$ cat config.mk
export PLATFORM = ihp-sg13g2
export DESIGN_NAME = piso_serializer_flat
export DESIGN_NICKNAME = d
export VERILOG_FILES = /design/src/rtl/piso_serializer_pkg.sv /design/src/rtl/piso_serializer_if.sv /design/src/rtl/piso_serializer_bit_counter.sv /design/src/rtl/piso_serializer.sv /design/src/flat_wrapper.sv
export SDC_FILE = /design/constraint.sdc
export NUM_CORES = 1
export LEC_CHECK = 0
export ABC_AREA = 0
export BUFFER_PORTS_ARGS = -buffer_cell sg13g2_buf_4
export CAP_MARGIN = 5
export CELL_PAD_IN_SITES_DETAIL_PLACEMENT = 1
export CELL_PAD_IN_SITES_GLOBAL_PLACEMENT = 2
export CORE_AREA = 24 24 87 90
export CTS_CLUSTER_SIZE = 7
export DETAILED_ROUTE_END_ITERATION = 10
export DIE_AREA = 0 0 111 114
export PLACE_DENSITY = 0.76
export SKIP_LAST_GASP = 1
export SLEW_MARGIN = 20
export SYNTH_ARGS = -nofsm -noshare
export SYNTH_HDL_FRONTEND = slang
export SYNTH_SLANG_ARGS = --single-unit
$ cat constraint.sdc
create_clock -name clk -period 1.2 [get_ports clk]
set_input_delay 0.18 -clock clk [delete_from_list [all_inputs] [get_ports clk]]
set_output_delay 0.18 -clock clk [all_outputs]
set_load 0.005 [all_outputs]
$ cat src/rtl/piso_serializer_pkg.sv
// Shared types and helpers for the serial shift-register chain stages.
package piso_serializer_pkg;

   // Frame state: idle line or shifting a word out.
   typedef enum logic {
      ST_IDLE  = 1'b0,
      ST_SHIFT = 1'b1
   } state_t;

   localparam int unsigned DEFAULT_WIDTH = 8;

   // Width of a bit-position counter for a word of w bits.
   function automatic int unsigned cnt_width(input int unsigned w);
      return $clog2(w);
   endfunction

endpackage

$ cat src/rtl/piso_serializer_if.sv
// Load handshake and serial output bundle of the serializer.
interface piso_serializer_if #(
   parameter int unsigned WIDTH = 8
) ();
   logic [WIDTH-1:0] load_data;
   logic             load_valid;
   logic             load_ready;
   logic             ser_out;
   logic             ser_active;
   logic             done;

   modport master (
      output load_data, load_valid,
      input  load_ready, ser_out, ser_active, done
   );

   modport slave (
      input  load_data, load_valid,
      output load_ready, ser_out, ser_active, done
   );
endinterface

$ cat src/rtl/piso_serializer_bit_counter.sv
// Mod-MODULUS up-counter with sync clear, load and terminal-count flag.
module bit_counter
   import piso_serializer_pkg::*;
#(
   parameter int unsigned MODULUS = 8,
   parameter int unsigned CW      = cnt_width(MODULUS)
) (
   input  logic          clk,
   input  logic          rst,
   input  logic          clear,
   input  logic          load,
   input  logic [CW-1:0] load_val,
   input  logic          en,
   output logic [CW-1:0] count,
   output logic          tc
);

   assign tc = (count == CW'(MODULUS - 1));

   // Counter register: clear/reset wins over load, load wins over count.
   always_ff @(posedge clk) begin
      if (rst || clear) begin
         count <= '0;
      end else if (load) begin
         count <= load_val;
      end else if (en) begin
         count <= tc ? '0 : count + CW'(1);
      end
   end

endmodule

$ cat src/rtl/piso_serializer.sv
// Parallel-in/serial-out loader with valid/ready input and registered serial output.
module piso_serializer
   import piso_serializer_pkg::*;
#(
   parameter int unsigned WIDTH      = DEFAULT_WIDTH,
   parameter bit          MSB_FIRST  = 1'b1,
   parameter bit          IDLE_LEVEL = 1'b0
) (
   input  logic               clk,
   input  logic               rst,
   piso_serializer_if.slave   bus
);

   localparam int unsigned CW = cnt_width(WIDTH);

   state_t           state;
   state_t           state_next;
   logic [WIDTH-1:0] sreg;
   logic [CW-1:0]    bit_cnt;
   logic             last_bit;
   logic             accept;
   logic             ready;
   logic             shifting;

   assign shifting = (state == ST_SHIFT);

   // A reload on the last bit wraps the counter to 0 through load; without
   // a reload the mod-WIDTH wrap also lands on 0, ready for the next word.
   bit_counter #(
      .MODULUS (WIDTH),
      .CW      (CW)
   ) u_bit_counter (
      .clk      (clk),
      .rst      (rst),
      .clear    (1'b0),
      .load     (accept),
      .load_val ('0),
      .en       (shifting),
      .count    (bit_cnt),
      .tc       (last_bit)
   );

   // State register.
   always_ff @(posedge clk) begin
      if (rst) begin
         state <= ST_IDLE;
      end else begin
         state <= state_next;
      end
   end

   // Handshake and next-state decode.
   always_comb begin
      state_next = state;
      ready      = 1'b0;
      accept     = 1'b0;
      if (!rst) begin
         ready = (state == ST_IDLE) || last_bit;
      end
      accept = bus.load_valid && ready;
      case (state)
         ST_IDLE:  if (accept) state_next = ST_SHIFT;
         ST_SHIFT: if (last_bit && !accept) state_next = ST_IDLE;
         default:  state_next = ST_IDLE;
      endcase
   end

   // Shift register; the output end drives ser_out directly, so the vacated
   // end filling with IDLE_LEVEL leaves the line idle once a word is drained.
   always_ff @(posedge clk) begin
      if (rst) begin
         sreg <= {WIDTH{IDLE_LEVEL}};
      end else if (accept) begin
         sreg <= bus.load_data;
      end else if (shifting) begin
         if (MSB_FIRST) begin
            sreg <= {sreg[WIDTH-2:0], IDLE_LEVEL};
         end else begin
            sreg <= {IDLE_LEVEL, sreg[WIDTH-1:1]};
         end
      end
   end

   assign bus.load_ready = ready;
   assign bus.ser_out    = MSB_FIRST ? sreg[WIDTH-1] : sreg[0];
   assign bus.ser_active = shifting;
   assign bus.done       = shifting && last_bit;

endmodule

$ cat src/flat_wrapper.sv
// flat-port wrapper written by rule: the top's interface ports become plain ports
module piso_serializer_flat import piso_serializer_pkg::*;
#(
   parameter int unsigned WIDTH      = DEFAULT_WIDTH,
   parameter bit          MSB_FIRST  = 1'b1,
   parameter bit          IDLE_LEVEL = 1'b0
)
  (clk, rst, bus_load_data, bus_load_valid, bus_load_ready, bus_ser_out, bus_ser_active, bus_done);
  piso_serializer_if #(.WIDTH(WIDTH)) bus_i ();
  input  logic clk;
  input  logic rst;
  input wire logic [$bits(bus_i.load_data)-1:0] bus_load_data;
  input wire logic [$bits(bus_i.load_valid)-1:0] bus_load_valid;
  output wire logic [$bits(bus_i.load_ready)-1:0] bus_load_ready;
  output wire logic [$bits(bus_i.ser_out)-1:0] bus_ser_out;
  output wire logic [$bits(bus_i.ser_active)-1:0] bus_ser_active;
  output wire logic [$bits(bus_i.done)-1:0] bus_done;
  assign bus_i.load_data = bus_load_data;
  assign bus_i.load_valid = bus_load_valid;
  assign bus_load_ready = bus_i.load_ready;
  assign bus_ser_out = bus_i.ser_out;
  assign bus_ser_active = bus_i.ser_active;
  assign bus_done = bus_i.done;
  piso_serializer #(.WIDTH(WIDTH), .MSB_FIRST(MSB_FIRST), .IDLE_LEVEL(IDLE_LEVEL)) u_core (.clk(clk), .rst(rst), .bus(bus_i));
endmodule
==> flow_summary.ini, run 1 <==
[finish]
nets = 121
seqCellArea_um2 = 590
multiInputGateArea_um2 = 572
diodes = 0
stdcell_count = 108
drive_above_1_share_pct = 20.4
areaGrowthSynthToFinish_pct = 29.3
fill_cells = 279
fin_util_pct = 41.0

[sta]
report.final.slew_viol_count = 0
setup_viol = 0
worst_pin_slew_ns = 0.163
setup-tns-final_ns = 0
final.setup_skew_ns = 0.00383
hold_viol = 0
fin_ws_ns = 0.0952
slew_headroom_pct = 93.5
rsz0062_at_grt = false
finalCritPeriodShare_pct = 92.1
drv_fanout = 0
min_period_ns = 1.10
whs_ns = 0.157
fmax_mhz = 905

[global_routing]
grt_overflow = 0
antenna_found_initial = 0
grt_pass1_wl_um = 4040
grtUsageTotal_pct = 3.00
grt_pass1_vias = 628
grt_max_degree = 9

[synthesis]
synth_top_area_share_pct = 48.7
syn-instance-count = 75
synthFlopType = dfrbpq_1
yosysMostFrequentCell = nor2_1
ys_ff_latch = 12
ys_warn_count = 1
ys_top_cells_by_area = dfrbpq_1 49%, nor2_1 14%, mux2_1 12%
ys_seq_area_share_pct = 48.7
syn_avg_cell_area_um2 = 16.1
ys_top_cells_by_count = 24 x nor2_1, 12 x dfrbpq_1, 8 x mux2_1, 7 x nor4_1, 5 x a21oi_1
synth_top_cell_by_area = dfrbpq_1
synth_area_um2 = 1210
synth.distinct_cells = 19

[drt]
wl_per_cell_um = 23.5
routed-wl-metal3_um = 1140
via_per_inst = 5.21
antenna_left = 0
metal2_length_um = 1400
detail_route.iter0.violations = 20
wl_metal4_um = 0
first_pass_iters = 3
vias = 563
drc = 0
drt_wl_total_um = 2540

[clock_network]
clk_latency_ns = 0.17
ctsHoldBuffers = 0
cts_tree = built
clock-sinks = 12
clk_path_buf_depth = 2
cts-root-buf = buf_2
path_clk_slew_ns = 0.07
cts.htree.levels = 1
post-cts-setup-buffers = 0
cts_buffers = 3

[placed_design]
dp.final_hpwl_um = 2090
gp_congestion = 0.485
port_buffers = 14
post-place-ws_ns = 0.249
dp.cells = 105

[worst_setup_path]
path_class = reg2out
worstPathRequired_ns = 1.02
r2r_start = u_core.u_bit_counter.count[0]
cp_data_arrival_time_ns = 0.92
rrSetupSlack_ns = 0.23
worst_r2r_endpoint = u_core.sreg[3]
end_kind = output pin
critPathMaxFanout = 5
critPathLaunchType = flip-flop
reg2regPathDepth = 5

[hold_path]
hp-class = in2reg
hold_start = rst
hold_end = u_core.sreg[5]
whs_path_depth = 2

[floorplan]
dieArea_um2 = 12700
n_tap_cell = 0
die_w_um = 111
initial_core_util_pct = 31.7
die_h_um = 114
num_rows = 16
core-area_um2 = 3800
ioPinCount = 15

[power_and_ir_drop]
peakVddDrop_mv = 2.48
p_leak_nw = 137
power_density_nw_per_um2 = 526

[job]
max_cap_violations = 0

[run_status]
status = finished, final reports clean
-- per-stage QoR --
| stage | power [mW] | instance area (µm²) |
|---|---|---|
| finish | 0.821 | 1560 |
| global route | 0.860 | 1560 |
| CTS | 0.830 | 1550 |
| detailed placement | 0.695 | 1530 |
| global placement | 0.694 | 1530 |
| floorplan | 0.645 | 1290 |
-- placed cells by master (no fill, tap or decap) --
master,Yosys,layout
buf_4,0,15
xnor2_1,1,1
inv_1,1,1
nor4_1,7,7
o21ai_1,2,2
nor2_1,24,24
mux2_1,8,8
nand3b_1,1,1
nand3_1,2,2
nand2_1,3,3
buf_2,1,3
nor2b_1,1,1
dfrbpq_1,12,11
tiehi,1,12
inv_4,1,1
a21oi_1,5,5
nand2b_2,1,1
and3_2,1,1
dfrbpq_2,0,1
and2_1,1,1
buf_1,2,7
-- how the worst max path moves through the flow --
stage,end,startpoint
after floorplan,u_core.sreg[3],u_core.u_bit_counter.count[0]
after global placement,bus_done,u_core.bus.ser_active
after detailed placement,u_core.sreg[3],u_core.u_bit_counter.count[0]
after CTS,bus_done,u_core.bus.ser_active
after global routing,bus_load_ready,u_core.u_bit_counter.count[0]
final,bus_load_ready,u_core.u_bit_counter.count[0]
-- routing by layer --
metal / GRT usage (%) / vias up / share of wire [%]
Metal5: 0 / - / 0
Metal4: 0 / 0 / 0
Metal3: 4.75 / 0 / 45
Metal2: 7.64 / 243 / 55
Metal1: - / 320 / -
-- repair_timing --
action                                 in CTS  in global routing
gates resized for setup                     0                  2
endpoints found under the hold margin       0                  0
setup endpoints to repair                   0                  1
-- logic make-up after synthesis --
family / share of synthesized area, %
flip-flops: 48.7
XOR/XNOR: 1.20
AO/OA/AOI/OAI: 5.26
AND/OR/NAND/NOR: 28.9
buffers and inverters: 3.31
other: 0.602
multiplexers: 12.0
-- cell type report --
| cell class | count | area share [%] |
|---|---|---|
| flip-flops and latches | 12 | 37.8 |
| multi-input cells | 57 | 36.6 |
| clock buffers | 3 | 1.74 |
| repair buffers | 22 | 17.2 |
| tie cells | 12 | 5.58 |
| inverters | 2 | 1.05 |
-- flip-flops by register name (all words and copies together) (netlist names) --
register                    cells
u_core.bus.ser_active           1
u_core.sreg                     8
u_core.u_bit_counter.count      3
-- critical path: stages (launching register included) --
cell,delay [ns]
dfrbpq_1,0.23
and3_2,0.18
nand2b_2,0.12
nor2b_1,0.11
buf_4,0.10
-- power breakdown --
part / internal [mW] / switching, mW
logic: 0.0587 / 0.0476
clock network: 0.0503 / 0.0857
registers: 0.565 / 0.0137
No activity file was read; power rests on OpenSTA's default activity.
==> run 2, diff against run 1 <==
--- a/config.mk
+++ b/config.mk
@@ -7,7 +7,6 @@
 export LEC_CHECK = 0
 export ABC_AREA = 0
 export BUFFER_PORTS_ARGS = -buffer_cell sg13g2_buf_4
-export CAP_MARGIN = 5
 export CELL_PAD_IN_SITES_DETAIL_PLACEMENT = 1
 export CELL_PAD_IN_SITES_GLOBAL_PLACEMENT = 2
 export CORE_AREA = 24 24 87 90
==> constraint.sdc (replaced) <==
create_clock -name clk -period 1.35 [get_ports clk]
set_input_delay 0.2025 -clock clk [delete_from_list [all_inputs] [get_ports clk]]
set_output_delay 0.2025 -clock clk [all_outputs]
set_load 0.005 [all_outputs]
==> run 2 against run 1 <==
Clock power is 13% lower. Sequential power is 11% lower. Register-to-register slack better by 0.09 ns. Utilization is 0.81 points lower. Total power is 12% lower. Setup slack better by 0.15 ns. Largest power group unchanged. Highest routed layer unchanged.
==> flow_summary.ini, run 2 (synthesized netlist as in run 1, its figures left out) <==
[sta]
worst_pin_slew_ns = 0.355
report.final.slew_viol_count = 0
slew_headroom_pct = 85.8
hold_viol = 0
final.setup_skew_ns = 0.00267
finalCritPeriodShare_pct = 82.0
setup_viol = 0
fmax_mhz = 903
setup-tns-final_ns = 0
rsz0062_at_grt = false
fin_ws_ns = 0.243
min_period_ns = 1.11
whs_ns = 0.199
drv_fanout = 0

[drt]
drt_wl_total_um = 2470
detail_route.iter0.violations = 18
vias = 560
antenna_left = 0
wl_per_cell_um = 23.5
via_per_inst = 5.33
drc = 0
first_pass_iters = 4

[finish]
diodes = 0
areaGrowthSynthToFinish_pct = 26.8
final_common_cell = nor2_1
largest_reg_flops = 8
largest-register = u_core.sreg
nets = 118
mostFrequentLayoutCells = 24 x nor2_1, 14 x buf_4, 12 x dfrbpq_1, 12 x tiehi, 8 x mux2_1
drive_above_1_share_pct = 19.0

[power_and_ir_drop]
total_power_mw = 0.723
power_density_nw_per_um2 = 473
p_leak_nw = 139
peakVddDrop_mv = 1.29

[floorplan]
die_w_um = 111
core-area_um2 = 3800
die_h_um = 114
initial_core_util_pct = 31.7
n_tap_cell = 0
ioPinCount = 15
num_rows = 16
dieArea_um2 = 12700

[clock_network]
cts-root-buf = buf_2
clk_path_buf_depth = 2
cts_tree = built
cts_buffers = 3
clock-sinks = 12
cts_resized = 0
ctsHoldBuffers = 0
clk_latency_ns = 0.17
path_clk_slew_ns = 0.07
cts.htree.levels = 1
post-cts-setup-buffers = 0

[worst_setup_path]
slowest_delay_ns = 0.23
worstPathRequired_ns = 1.15
path_class = reg2out
slowest_stage = dfrbpq_1
end_kind = output pin
cp_data_arrival_time_ns = 0.90
critPathMaxFanout = 5
reg2regPathDepth = 4
worstPathCellList = and3_2 > nand2b_2 > nor2b_1 > buf_4
critPathLaunchType = flip-flop

[placed_design]
port_buffers = 14
gp_congestion = 0.485
dp.final_hpwl_um = 2040
post-place-ws_ns = 0.320

[global_routing]
grt_pass1_vias = 660
use_metal3_pct = 5.17
grt_pass1_wl_um = 4220
busiest_layer = Metal2
grt_use_metal2_pct = 7.64
use_metal4_pct = 0
grt_max_degree = 9
grtUsageTotal_pct = 3.12
grt_overflow = 0
antenna_found_initial = 0

[hold_path]
whs_path_depth = 2
hp-class = in2reg

[run_status]
status = finished, final reports clean

[job]
max_cap_violations = 0
## run 2: cell count changes in the layout (fill, tap and decap cells not counted)
cell	before	now
buf_4	15	14
buf_1	7	5
dfrbpq_2	1	0
dfrbpq_1	11	12
## run 2: final cells by class
| cell class | count | area, µm² |
|---|---|---|
| Fill cell | 274 | 2270 |
| Sequential cell | 12 | 588 |
| Multi-Input combinational cell | 57 | 572 |
| Inverter | 2 | 16.3 |
| Clock buffer | 3 | 27.2 |
| Tie cell | 12 | 87.1 |
| Timing Repair Buffer | 19 | 240 |
## run 2: power by group
group | switching, mW | internal (mW) | total (mW)
logic | 0.0415 | 0.0494 | 0.0909
clock network | 0.0731 | 0.0446 | 0.118
registers | 0.0123 | 0.502 | 0.514
total | 0.127 | 0.596 | 0.723
## run 2: worst max-delay path: cells and delay by family, from the launching register on
family	cells	cell delay, ns
simple gates	3	0.39
buf+inv	1	0.11
flops	1	0.23
## run 2: final timing paths
kind | start | to | slack (ns)
setup / recovery | u_core.u_bit_counter.count[0] | bus_load_ready | 0.24
hold reg to reg | u_core.sreg[6] | u_core.sreg[7] | 0.34
hold / removal | rst | u_core.sreg[5] | 0.20
setup reg to reg | u_core.u_bit_counter.count[0] | u_core.sreg[3] | 0.32
## run 2: metrics by stage
step	instances	instance area, µm²	utilization (%)
after global placement	102	1500	39.5
after CTS	105	1530	40.2
after detailed placement	102	1500	39.5
after floorplan	86	1290	-
after global routing	105	1530	40.2
final	105	1530	40.2
## run 2: routing by layer
layer / share of wire, % / wire length [µm]
Metal5: 0 / 0
Metal4: 0 / 0
Metal2: 54 / 1350
Metal3: 46 / 1130
==> run 3, diff against run 2 <==
==> constraint.sdc (replaced) <==
create_clock -name clk -period 1.1 [get_ports clk]
set_input_delay 0.165 -clock clk [delete_from_list [all_inputs] [get_ports clk]]
set_output_delay 0.165 -clock clk [all_outputs]
set_load 0.005 [all_outputs]
==> run 3 against run 2 <==
Register-to-register slack worse by 0.15 ns. Sequential cell count stayed put. First-iteration DRC count up 17%. Critical endpoint unchanged.
==> flow_summary.ini, run 3 (synthesized netlist as in run 1, its figures left out) <==
[clock_network]
clock-sinks = 12
cts-root-buf = buf_2
cts.htree.levels = 1
cts_buffers = 3
cts_tree = built
path_clk_slew_ns = 0.08
clk_path_buf_depth = 2
ctsHoldBuffers = 0
clk_latency_ns = 0.17

[finish]
nets = 123
diodes = 0
largest-register = u_core.sreg
mostFrequentLayoutCells = 24 x nor2_1, 14 x buf_4, 12 x tiehi
drive_above_1_share_pct = 22.7
areaGrowthSynthToFinish_pct = 30.7
final_common_cell = nor2_1
largest_reg_flops = 8

[sta]
fin_ws_ns = 0.0777
hold_viol = 0
drv_fanout = 0
report.final.slew_viol_count = 0
min_period_ns = 1.02
slew_headroom_pct = 91.8
whs_ns = 0.140
finalCritPeriodShare_pct = 92.9
setup_viol = 0
final.setup_skew_ns = 0.00639
worst_pin_slew_ns = 0.206
fmax_mhz = 978
setup-tns-final_ns = 0

[floorplan]
die_w_um = 111
core-area_um2 = 3800
n_tap_cell = 0
initial_core_util_pct = 31.7
num_rows = 16
ioPinCount = 15
die_h_um = 114
dieArea_um2 = 12700

[global_routing]
antenna_found_initial = 0
grt_overflow = 0
grt_pass1_wl_um = 4120
grt_max_degree = 9
grt_pass1_vias = 628
grtUsageTotal_pct = 2.98

[hold_path]
hp-class = in2reg

[drt]
drt_wl_total_um = 2660
antenna_left = 0
drc = 0
wl_per_cell_um = 24.2
detail_route.iter0.violations = 21
via_per_inst = 5.36
vias = 590
first_pass_iters = 4

[placed_design]
port_buffers = 14
post-place-ws_ns = 0.141
gp_congestion = 0.487
dp.final_hpwl_um = 2060

[run_status]
status = finished, final reports clean

[power_and_ir_drop]
peakVddDrop_mv = 2.70
power_density_nw_per_um2 = 571
p_leak_nw = 137

[worst_setup_path]
end_kind = output pin
critPathLaunchType = flip-flop
worstPathRequired_ns = 0.94
path_class = reg2out
critPathMaxFanout = 4
cp_data_arrival_time_ns = 0.86

[job]
max_cap_violations = 0
-- run 3: cell type report --
class                      instances  area (µm²)
fill                             275        2230
timing repair buffer              24         278
sequential                        12         593
inverter                           2        16.3
clock buffer                       3        27.2
multi-input combinational         57         575
tie                               12        87.1
-- run 3: worst paths after layout --
kind / from / to / slack [ns] / depth (start not counted)
setup reg to reg: u_core.u_bit_counter.count[1] / u_core.sreg[6] / 0.17 / 5
hold reg to reg: u_core.sreg[0] / u_core.sreg[1] / 0.34 / 2
setup / recovery: u_core.u_bit_counter.count[1] / bus_load_ready / 0.08 / 4
hold / removal: rst / u_core.bus.ser_active / 0.14 / 2
-- run 3: what timing repair did --
action,4_1_cts,5_1_grt
resized for setup,2,3
setup buffers,0,4
pin swaps,0,1
endpoints found under the setup margin,1,1
-- run 3: report_power, final --
group          switching (mW)  total, mW  internal (mW)
combinational          0.0550      0.120         0.0649
sequential             0.0133      0.629          0.616
clock                  0.0963      0.151         0.0550
-- run 3: per-layer routing --
metal	vias to the layer above	GRT usage, %	wire length [µm]
Metal3	2	4.92	1250
Metal5	-	0	0
Metal4	0	0	8
Metal2	266	7.33	1410
Metal1	322	-	-
-- run 3: critical path, cell delays in order (launching register included) --
cell	delay, ns
dfrbpq_2	0.22
and3_2	0.16
nand2b_2	0.11
nor2b_2	0.11
buf_4	0.09
-- run 3: through the flow --
step / area (µm²) / power (mW) / std cells / util (%)
after floorplan: 1290 / 0.704 / 86 / -
after global placement: 1510 / 0.754 / 103 / 39.7
after detailed placement: 1510 / 0.757 / 103 / 39.7
after CTS: 1540 / 0.910 / 106 / 40.5
after global routing: 1580 / 0.950 / 110 / 41.5
final: 1580 / 0.901 / 110 / 41.5
